[src/rtl/mcp_pkg.sv]
// Shared definitions for the multicycle core memory read return path.
package mcp_pkg;

   typedef enum logic [1:0] {
      S_IDLE = 2'd0,
      S_WAIT = 2'd1,
      S_DONE = 2'd2
   } state_t;

   localparam logic DEST_IR  = 1'b0;
   localparam logic DEST_MDR = 1'b1;

endpackage : mcp_pkg

[src/rtl/mcp_en_reg.sv]
// Synchronous-reset register with load enable (used for IR and MDR).
module mcp_en_reg #(
   parameter int unsigned WL = 32
) (
   input  logic          clk,
   input  logic          rst,
   input  logic          en,
   input  logic [WL-1:0] d,
   output logic [WL-1:0] q
);

   // Load on enable, clear on reset, otherwise hold.
   always_ff @(posedge clk) begin
      if (rst) begin
         q <= '0;
      end else if (en) begin
         q <= d;
      end
   end

endmodule : mcp_en_reg

[src/rtl/mcp_mem_rd_demux.sv]
// Routes the shared memory read stream into IR or MDR with a bounded wait.
module mcp_mem_rd_demux
   import mcp_pkg::*;
#(
   parameter int unsigned WL       = 32,
   parameter int unsigned MAX_WAIT = 15
) (
   input  logic          CLK,
   input  logic          RST,
   input  logic          REQ,
   input  logic          DEST_SEL,
   output logic          MEM_RE,
   input  logic          MEM_RVALID,
   input  logic [WL-1:0] MEM_RDATA,
   output logic [WL-1:0] IR_out,
   output logic [WL-1:0] MDR_out,
   output logic          BUSY,
   output logic          DONE,
   output logic          TIMEOUT,
   input  logic          CLR_ERR
);

   localparam int unsigned CW = $clog2(MAX_WAIT + 1);

   state_t          state;
   state_t          state_nxt;
   logic [CW-1:0]   cnt;
   logic [CW-1:0]   cnt_nxt;
   logic            dest;
   logic            dest_nxt;
   logic            capture;
   logic            timeout_hit;
   logic            mem_re_nxt;
   logic            ir_en;
   logic            mdr_en;

   // State register.
   always_ff @(posedge CLK) begin
      if (RST) begin
         state <= S_IDLE;
      end else begin
         state <= state_nxt;
      end
   end

   // Next-state, counter and capture/timeout decisions.
   always_comb begin
      state_nxt   = state;
      cnt_nxt     = cnt;
      dest_nxt    = dest;
      capture     = 1'b0;
      timeout_hit = 1'b0;
      mem_re_nxt  = 1'b0;
      case (state)
         S_IDLE: begin
            if (REQ) begin
               dest_nxt   = DEST_SEL;
               cnt_nxt    = '0;
               mem_re_nxt = 1'b1;
               state_nxt  = S_WAIT;
            end
         end
         S_WAIT: begin
            if (MEM_RVALID) begin
               capture   = 1'b1;
               state_nxt = S_DONE;
            end else if (cnt == CW'(MAX_WAIT - 1)) begin
               timeout_hit = 1'b1;
               state_nxt   = S_IDLE;
            end else begin
               cnt_nxt = cnt + CW'(1);
            end
         end
         S_DONE: begin
            state_nxt = S_IDLE;
         end
         default: begin
            state_nxt = S_IDLE;
         end
      endcase
   end

   // Registered outputs, destination latch, wait counter and sticky error.
   always_ff @(posedge CLK) begin
      if (RST) begin
         cnt     <= '0;
         dest    <= DEST_IR;
         MEM_RE  <= 1'b0;
         BUSY    <= 1'b0;
         DONE    <= 1'b0;
         TIMEOUT <= 1'b0;
      end else begin
         cnt     <= cnt_nxt;
         dest    <= dest_nxt;
         MEM_RE  <= mem_re_nxt;
         BUSY    <= (state_nxt != S_IDLE);
         DONE    <= capture;
         TIMEOUT <= timeout_hit | (TIMEOUT & ~CLR_ERR);
      end
   end

   assign ir_en  = capture & (dest == DEST_IR);
   assign mdr_en = capture & (dest == DEST_MDR);

   mcp_en_reg #(.WL(WL)) u_ir_reg (
      .clk (CLK),
      .rst (RST),
      .en  (ir_en),
      .d   (MEM_RDATA),
      .q   (IR_out)
   );

   mcp_en_reg #(.WL(WL)) u_mdr_reg (
      .clk (CLK),
      .rst (RST),
      .en  (mdr_en),
      .d   (MEM_RDATA),
      .q   (MDR_out)
   );

endmodule : mcp_mem_rd_demux
[config.mk]
export PLATFORM = ihp-sg13g2
export DESIGN_NAME = mcp_mem_rd_demux
export DESIGN_NICKNAME = d
export VERILOG_FILES = /design/src/rtl/mcp_pkg.sv /design/src/rtl/mcp_en_reg.sv /design/src/rtl/mcp_mem_rd_demux.sv
export SDC_FILE = /design/constraint.sdc
export NUM_CORES = 1
export LEC_CHECK = 0
export BUFFER_PORTS_ARGS = -buffer_cell sg13g2_buf_2
export CORE_ASPECT_RATIO = 1.75
export CORE_MARGIN = 25
export CORE_UTILIZATION = 40
export CTS_CLUSTER_SIZE = 8
export DETAILED_ROUTE_END_ITERATION = 16
export REMOVE_ABC_BUFFERS = 1
export SETUP_SLACK_MARGIN = 0.05
export SYNTH_ARGS = -nofsm -noshare
export SYNTH_HDL_FRONTEND = slang
export SYNTH_SLANG_ARGS = --single-unit
[constraint.sdc]
create_clock -name CLK -period 1.3 [get_ports CLK]
set_clock_uncertainty 0.15 [all_clocks]
set_input_delay 0 -clock CLK [delete_from_list [all_inputs] [get_ports CLK]]
set_output_delay 0 -clock CLK [all_outputs]
set_load 0.01 [all_outputs]
Word-level counts from Yosys, hierarchy flattened
Cells that the tools add are included.

Bits in registers: 75.

Add/subtract/negate cells: 1. Equality and inequality tests: 5. Muxes and demuxes: 14. Bitwise logic cells: 7. Reductions and logical operators: 6.

Operators with widths (number): two-way mux 4 bit (3); one-hot mux 4 bit (2 select lines) (1); two-way mux 1 bit (6); two-way mux 2 bit (3); inequality test 2 bit, second input constant (3); adder 4 x 1 -> 4 bit, second input constant (1); equality test 4 bit, second input constant (1); one-hot mux 2 bit (2 select lines) (1); AND reduction 4 bit (1); nonzero test 2 bit (2); bitwise AND 1 bit (3); NOT 1 bit (3); equality test 2 x 1 -> 1 bit, second input constant (1); zero test 2 bit (1); AND reduction 2 bit (1); OR reduction 2 bit (1); bitwise OR 1 bit (1).

Logic depth before layout (Yosys ltp)
Gate-level depths: netlist of run 1.

Word-level depth: 5. Depth in mapped cells: 6.

Cells and area by module
A second synthesis of run 1 with hierarchy kept.

Cell total of the unflattened synthesis: 331. Area, all modules: 6530.0 um^2.

Modules (own cells, without submodules): mcp_en_reg (instances 2, cells each 140, area each 2834.1 um^2); mcp_mem_rd_demux (instances 1, cells each 51, area each 861.8 um^2).

Least setup slack after synthesis of run 1
OpenSTA, ideal clock, no wires.

Kind: reg-to-reg. Start: register state[1]. End: register u_ir_reg.q[10]. Library setup time: 128 ps. Arrival: 794 ps. Slack: 227 ps. Cell stages (with the launch flop): 6. Buffers on the path: 1. Clock period less this slack: 1073 ps. Cells stage by stage: dfrbpq_1 > nand2b_2 > nor3_2 > buf_8 > nand2_2 > a21oi_2.

Word-level cells in the longest chain between the ends: 3.

RTL lines: start: declaration (line mcp_mem_rd_demux.sv:25) `state_t state;`; start signal: assignment (line mcp_mem_rd_demux.sv:42) `state <= state_nxt;`; equality test 2 x 1 -> 1 bit (line mcp_mem_rd_demux.sv:54) `case (state)`; two-way mux 1 bit (line mcp_mem_rd_demux.sv:54); bitwise AND 1 bit (line mcp_mem_rd_demux.sv:102) `assign ir_en = capture & (dest == DEST_IR);`; end signal: assignment (line mcp_en_reg.sv:15) `q <= '0;`; end signal: assignment (line mcp_en_reg.sv:17) `q <= d;`; end: declaration (line mcp_en_reg.sv:9) `output logic [WL-1:0] q`.

No other way between the ends. A chain may end at the register's enable or synchronous reset.

Worst setup path after layout of run 1
Start: register state[1]. End: register dest.

Word-level cells in the longest chain between the ends: 2.

RTL lines: zero test 2 bit (line mcp_mem_rd_demux.sv:54); AND reduction 2 bit (no line); end signal: assignment (line mcp_mem_rd_demux.sv:94) `dest <= dest_nxt;`; end: declaration (line mcp_mem_rd_demux.sv:29) `logic dest;`.

No other way between the ends.

==> flow_summary.toml, run 1 <==
[routing]
top_layer = "Metal4"
viasPerCell = 4.92
wl_um = 14700
wl_metal4_um = 184
wl_metal3_um = 5770
drc = 0
routedLengthmetal2_um = 8750
ant_nets = 0
wl_per_cell_um = 24.3
vias = 2982
drtPass1Iterations = 4
dr.first_iter.drc_count = 142

[clocking]
cts_buffer_depth = 2
cts_tree = "built"
insertion_delay_ps = 290
cts.sinks = 74
clock-root-buffer = "buf_8"
htreeDepth = 4
clk_transition_reported_paths_ps = 30
numCtsBuffers = 17

[logic_synthesis]
synth.avg_cell_area_um2 = 18.2
yosys_most_used_dff = "dfrbpq_1"
synth_warnings = 1
syn_area_um2 = 6230
synthCells = 342
yosysUniqueCellTypes = 26
synth.yosys.seq_area_share_pct = 58.2
yosys_register_bits = 74

[pwr]
total_power_mw = 6.19
peakVddDrop_mv = 6.36
leakage_nw = 433
p_per_area_nw_per_um2 = 669

[global_route]
gr-total-overflow = 0
grt_pass1_wl_um = 22500
grt_pass1_vias = 3185
antenna_found_initial = 0
grt_max_degree = 17
grtUsageTotal_pct = 6.70

[outcome]
failed_checks = "max-fanout violations"
outcome = "complete, but fails checks"

[timing]
finalMaxSlewViolations = 0
finalSetupTns_ps = 0
min_period_over_period_pct = 89.6
fin_ws_ps = 135
relSlewSlack_pct = 90.4
finalSetupViolations = 0
rsz0062_at_grt = "true"
min_period_ps = 1170
fanout_violations = 1
fmax_mhz = 858
report.final.hold_viol_count = 0
worstMarginPinSlew_ps = 241
holdWs_ps = 103

[floorplan]
initial_core_util_pct = 40.9
rows = 43
taps = 0
ios = 106
die_h_um = 215
die_area_um2 = 31000
die_w_um = 144
core_um2 = 15200

[layout]
postLayoutCellArea_um2 = 9240
areaGrowthSynthToFinish_pct = 48.5
final_common_cell = "buf_2"
diodes = 0
final_util_pct = 60.8
instances_no_fill = 606
final_cell_mix = "buf_2 (116), nand2_1 (102), tiehi (74)"
nets = 640
drive_gt1_share_pct = 34.5

[worst_setup_path]
crit_buf_inv = 1
regToRegSetupSlack_ps = 130
r2r_cells = 4
cp-start-kind = "flip-flop"
cp_slowest_cell = "dlygate4sd3_1"
startpoint = "state[1]"
crit_path_max_fanout = 4
rr_endpoint = "dest"
arrival_ps = 1180
path_cells = "nor2_2, nand3_1, dlygate4sd3_1, a21oi_1"
path_class = "flip-flop to flip-flop"
crit_path_max_incr_delay_ps = 400
endpoint_kind = "flip-flop"
cp_num_cells = 4
crit_end = "dest"
r2r-start = "state[1]"
critPathTopFamily = "buffers and inverters"
cp.required_ps = 1310

[placement]
dp.cells = 539
place_ws_ps = 3.23
dp_hpwl_um = 11600
post_dp_cell_area_um2 = 7770
globalplace.congestion = 0.528
port_buffers = 105

[flow_run]
cap_viol_max_count = 0

[hold_path]
hold_class = "input port to flip-flop"
[what timing repair did]
action,CTS,global route
endpoints found under the hold margin,74,0
pin swaps,1,2
hold buffers,38,0
resized for setup,1,8
endpoints found under the setup margin,14,28
setup buffers,2,4
[report_power, final]
part	internal (mW)	switching, mW
registers	3.16	0.0202
logic	0.189	0.199
clock network	1.85	0.765
[worst min-delay path by stage]
stage,startpoint,to,slack [ps],depth (start not counted)
2_1_floorplan,RST,u_ir_reg.q[0],-100,1
3_3_place_gp,MEM_RDATA[19],u_ir_reg.q[19],20,3
3_5_place_dp,MEM_RDATA[14],u_ir_reg.q[14],30,3
4_1_cts,MEM_RDATA[14],u_ir_reg.q[14],90,4
5_1_grt,MEM_RDATA[19],u_ir_reg.q[19],80,4
6_report,MEM_RDATA[12],u_ir_reg.q[12],100,4
[worst reg2reg max path, stage by stage, from the launching register on]
cell,delay [ps]
dfrbpq_1,210
nor2_2,100
nand3_1,110
dlygate4sd3_1,400
a21oi_1,70
[flip-flops by register name (all words and copies together) (netlist names)]
register	cells
u_ir_reg.q	32
u_mdr_reg.q	32
state	2
BUSY	1
TIMEOUT	1
cnt	4
MEM_RE	1
dest	1
[synth_stat cells (2+ instances only)]
library cell | number | share of area [%]
buf_4 | 6 | 1.4
nor2_1 | 7 | 0.82
nand2_2 | 30 | 5.2
a21oi_2 | 30 | 7.0
inv_1 | 5 | 0.44
nand2_1 | 102 | 12
nor3_1 | 3 | 0.44
a21oi_1 | 39 | 5.7
dfrbpq_1 | 74 | 58
and3_1 | 2 | 0.41
a22oi_1 | 2 | 0.35
o21ai_1 | 7 | 1.0
nand2b_1 | 2 | 0.29
buf_1 | 9 | 1.0
buf_8 | 8 | 3.0
nand3_1 | 6 | 0.87
[logic make-up after synthesis]
group	count (synthesis)	share of synthesized area (%)
AO/OA/AOI/OAI	78	14.0
buffers and inverters	30	6.24
flip-flops	74	58.2
other	1	0.117
AND/OR/NAND/NOR	159	21.4
[area by class of cell]
type | count | area (µm²)
Fill cell | 834 | 5970
Sequential cell | 74 | 3630
Multi-Input combinational cell | 237 | 2210
Timing Repair Buffer | 192 | 2050
Clock buffer | 17 | 749
Tie cell | 74 | 537
Inverter | 6 | 38.1
Clock inverter | 6 | 32.7
[metal layers]
layer	GRT usage, %	up-vias
Metal1	-	1643
Metal2	18.6	1309
Metal3	9.34	30
Metal4	0.135	0
Metal5	0	-
Note: power is estimated with default switching activity, not from simulation.
==> inputs of run 2 (changes only) <==
- CELL_PAD_IN_SITES_DETAIL_PLACEMENT: not set -> 2
- CELL_PAD_IN_SITES_GLOBAL_PLACEMENT: not set -> 2
- CORE_UTILIZATION: 40 -> 34
- PLACE_DENSITY: not set -> 0.77
==> flow_summary.toml, run 2 (same netlist as run 1, synthesis figures left out) <==
[outcome]
outcome = "complete, but fails checks"
failed_checks = "max-fanout violations"

[pwr]
leakage_nw = 581
combPwrFrac_pct = 6.2
total_power_mw = 6.22
switchingPower_mw = 1.03
switching_share_pct = 16.5
internal-power_mw = 5.19
p_clk_share_pct = 42.6
p_per_area_nw_per_um2 = 676
share_seq_of_total_power_pct = 51.2
peakVddDrop_mv = 9.41

[timing]
report.final.hold_viol_count = 0
min_period_ps = 1220
rsz0062_at_grt = "true"
relSlewSlack_pct = 89.7
finalSetupViolations = 0
fanout_violations = 1
fmax_mhz = 822
finalMaxSlewViolations = 0
min_period_over_period_pct = 93.6
worstMarginPinSlew_ps = 257

[clocking]
cts_buffer_depth = 2
cts_tree = "built"
insertion_delay_ps = 290
clk_transition_reported_paths_ps = 30
numCtsBuffers = 17
cts.sinks = 74
clock-root-buffer = "buf_8"
htreeDepth = 4

[layout]
final_common_cell = "buf_2"
areaGrowthSynthToFinish_pct = 47.8
final_cell_mix = "buf_2 (116), nand2_1 (102), tiehi (74)"
postLayoutCellArea_um2 = 9200
drive_gt1_share_pct = 34.9
nets = 635
diodes = 0
top_regs = "u_ir_reg.q: 32 flops, u_mdr_reg.q: 32 flops, cnt: 4 flops"

[worst_setup_path]
rr_endpoint = "u_mdr_reg.q[21]"
endpoint_kind = "flip-flop"
regToRegSetupSlack_ps = 80
arrival_ps = 1240
crit_end = "u_mdr_reg.q[21]"
startpoint = "state[0]"
cp-start-kind = "flip-flop"
path_class = "flip-flop to flip-flop"
r2r-start = "state[0]"
crit_path_max_fanout = 8
r2r_cells = 7
cp.required_ps = 1320

[floorplan]
taps = 0
ios = 106
die_area_um2 = 34900
die_h_um = 229
rows = 46
core_um2 = 17700
die_w_um = 152
initial_core_util_pct = 35.2

[routing]
wl_metal3_um = 6380
viasPerCell = 5.05
drc = 0
dr.first_iter.drc_count = 164
drtPass1Iterations = 4
wl_um = 17100
routedLengthmetal2_um = 10500
wl_per_cell_um = 28.5
wl_metal4_um = 218
ant_nets = 0
vias = 3035

[hold_path]
hold_class = "input port to flip-flop"

[global_route]
grt_pass1_vias = 3448
grt_pass1_wl_um = 26100
grt_max_degree = 17
grtUsageTotal_pct = 6.83
gr-total-overflow = 0
antenna_found_initial = 0

[placement]
post_dp_cell_area_um2 = 7750
globalplace.congestion = 0.523
port_buffers = 105
dp_hpwl_um = 13100

[flow_run]
cap_viol_max_count = 0
==> run 2: cell types whose count changed in the layout (fill, tap and decap cells not counted), sizes merged <==
cell	previous run	this run
dlygate4sd3	38	37
buf	171	167
==> run 2: how the worst min path moves through the flow <==
stage | cells after the start | to | start | slack, ps
global route | 4 | u_ir_reg.q[29] | MEM_RDATA[29] | 80
finish | 4 | u_ir_reg.q[11] | MEM_RDATA[11] | 110
floorplan | 1 | u_ir_reg.q[0] | RST | -100
detailed placement | 3 | u_ir_reg.q[6] | MEM_RDATA[6] | 30
global placement | 3 | u_ir_reg.q[29] | MEM_RDATA[29] | 30
CTS | 4 | u_ir_reg.q[15] | MEM_RDATA[15] | 90
==> run 2: stage by stage <==
step,utilization [%],TNS (ps),cells,hold WS (ps),worst slack (ps)
final,52.0,0,601,109,83.3
after global routing,52.0,0,601,84.6,41.2
after CTS,51.8,0,600,88.4,63.4
after detailed placement,43.8,-13.2,537,29.4,-5.18
after global placement,43.8,0,537,28.6,23.9
after floorplan,-,-18530,391,-100,-438
==> run 2: power by group through the flow <==
stage / sequential, mW / combinational, mW / clock, mW
3_3_place_gp: 3.20 / 0.305 / 0
2_1_floorplan: 3.21 / 0.115 / 0
4_1_cts: 3.18 / 0.383 / 2.69
6_report: 3.18 / 0.388 / 2.65
5_1_grt: 3.18 / 0.428 / 2.78
3_5_place_dp: 3.21 / 0.311 / 0
==> run 2: worst max-delay path: stages (launching register included) <==
cell,delay [ps]
dfrbpq_2,200
nor2b_2,160
nand3_1,140
buf_1,120
buf_4,100
buf_4,100
nand2_1,60
a21oi_1,70
==> run 2: per-layer routing <==
layer / GRT usage (%) / share of wire (%)
Metal4: 0.328 / 1.3
Metal3: 8.94 / 37
Metal2: 19.4 / 61
Metal5: 0 / 0.093
==> run 2: what timing repair did <==
| item | CTS | global route |
|---|---|---|
| endpoints found under the hold margin | 74 | 0 |
| hold buffers | 37 | 0 |
| setup buffers | 3 | 1 |
| resized for setup | 4 | 8 |
| endpoints found under the setup margin | 39 | 47 |
| pin swaps | 2 | 1 |
==> run 2: layout make-up <==
type | instances | area (µm²)
flip-flops and latches | 74 | 3630
inverters | 6 | 38.1
multi-input cells | 237 | 2200
repair buffers | 187 | 2010
tie cells | 74 | 537
clock inverters | 6 | 32.7
fillers | 1116 | 8500
clock buffers | 17 | 749
==> inputs of run 3 (changes only) <==
- MAX_ROUTING_LAYER: not set -> Metal4
==> flow_summary.toml, run 3 (same netlist as run 1, synthesis figures left out) <==
[global_route]
antenna_found_initial = 0
use_metal4_pct = 0.0524
gr-total-overflow = 0
grt.metal3_usage_pct = 8.91
grt_busiest_layer = "Metal2"
grt_max_degree = 17
grtUsageTotal_pct = 9.50
grt_pass1_vias = 3456
grt_pass1_wl_um = 26200
gr-usage-metal2_pct = 19.7

[routing]
drtPass1Iterations = 4
wl_per_cell_um = 28.4
vias = 3017
viasPerCell = 5.02
drc = 0
wl_um = 17100
ant_nets = 0
dr.first_iter.drc_count = 154

[placement]
place_ws_ps = -5.18
dp.cells = 537
globalplace.congestion = 0.653
dp_hpwl_um = 13100
port_buffers = 105

[timing]
finalMaxSlewViolations = 0
fin_ws_ps = 92.7
min_period_over_period_pct = 92.9
finalSetupViolations = 0
rsz0062_at_grt = "true"
fanout_violations = 1
report.final.hold_viol_count = 0
worstMarginPinSlew_ps = 249
min_period_ps = 1210
fmax_mhz = 828
relSlewSlack_pct = 90.1

[pwr]
leakage_nw = 581
p_per_area_nw_per_um2 = 675
peakVddDrop_mv = 9.37

[worst_setup_path]
cp_slowest_cell = "dfrbpq_1"
path_cells = "nand2b_2, nor3_2, buf_2, buf_4, nand2_2, a21oi_2"
critPathTopFamily = "simple AND/OR/NAND/NOR gates"
cp.required_ps = 1320
crit_path_max_fanout = 8
crit_buf_inv = 2
path_class = "flip-flop to flip-flop"
crit_path_max_incr_delay_ps = 210
cp-start-kind = "flip-flop"
arrival_ps = 1220
endpoint_kind = "flip-flop"

[layout]
areaGrowthSynthToFinish_pct = 47.8
final_cell_mix = "buf_2 (116), nand2_1 (102), tiehi (74)"
top_regs = "u_ir_reg.q: 32 flops, u_mdr_reg.q: 32 flops, cnt: 4 flops"
diodes = 0
instances_no_fill = 601
drive_gt1_share_pct = 34.9
nets = 635
final_util_pct = 52.0
final_common_cell = "buf_2"

[floorplan]
die_w_um = 152
die_area_um2 = 34900
die_h_um = 229
rows = 46
taps = 0
core_um2 = 17700
ios = 106
initial_core_util_pct = 35.2

[clocking]
htreeDepth = 4
cts.sinks = 74
numCtsBuffers = 17
clock-root-buffer = "buf_8"
insertion_delay_ps = 290
clk_transition_reported_paths_ps = 30
cts_tree = "built"
cts_buffer_depth = 2

[flow_run]
cap_viol_max_count = 0

[hold_path]
hold_class = "input port to flip-flop"

[outcome]
failed_checks = "max-fanout violations"
outcome = "complete, but fails checks"
==> run 3: cell counts in the layout (fill, tap and decap cells not counted) <==
Identical to the previous run, type by type.
==> run 3: power by group <==
| part | switching (mW) | internal (mW) | total (mW) |
|---|---|---|---|
| Sequential | 0.0214 | 3.16 | 3.18 |
| Combinational | 0.207 | 0.180 | 0.387 |
| Clock | 0.792 | 1.85 | 2.64 |
| Total | 1.02 | 5.19 | 6.21 |
==> run 3: timing repair <==
| action | 4_1_cts | 5_1_grt |
|---|---|---|
| hold buffers | 37 | 0 |
| setup buffers | 3 | 1 |
| resized for setup | 4 | 8 |
| setup endpoints to repair | 39 | 47 |
| gates cloned | 0 | 0 |
| endpoints found under the hold margin | 74 | 0 |
| pin swaps | 2 | 1 |
==> run 3: area by class of cell <==
cell class	instances	area (µm²)
fillers	1116	8500
clock inverters	6	32.7
clock buffers	17	749
tie cells	74	537
multi-input cells	237	2200
repair buffers	187	2010
inverters	6	38.1
flip-flops and latches	74	3630
==> run 3: path summary, 6_finish.rpt <==
kind | start | to | slack (ps) | depth (start not counted)
min reg2reg | u_mdr_reg.q[16] | u_mdr_reg.q[16] | 150 | 2
min | MEM_RDATA[15] | u_ir_reg.q[15] | 110 | 4
max | state[1] | u_ir_reg.q[9] | 90 | 6
max reg2reg | state[1] | u_ir_reg.q[9] | 90 | 6
==> run 3: metal layers <==
metal,vias up,wire length (µm)
Metal1,1617,-
Metal4,0,139
Metal3,22,6380
Metal2,1378,10500
Metal5,-,0
==> run 3: tightest hold or removal path: stages <==
cell and delay, ps:
dlygate4sd3_1 360, buf_2 90, nand2_2 30, a21oi_2 40
==> run 3: stage by stage <==
step	total power, mW	hold WS (ps)	setup TNS, ps	cell area [µm²]
floorplan	3.33	-100	-18530	6400
global placement	3.51	28.6	0	7750
detailed placement	3.52	29.4	-13.2	7750
CTS	6.26	88.4	0	9160
global route	6.39	84.5	0	9200
finish	6.21	110	0	9200
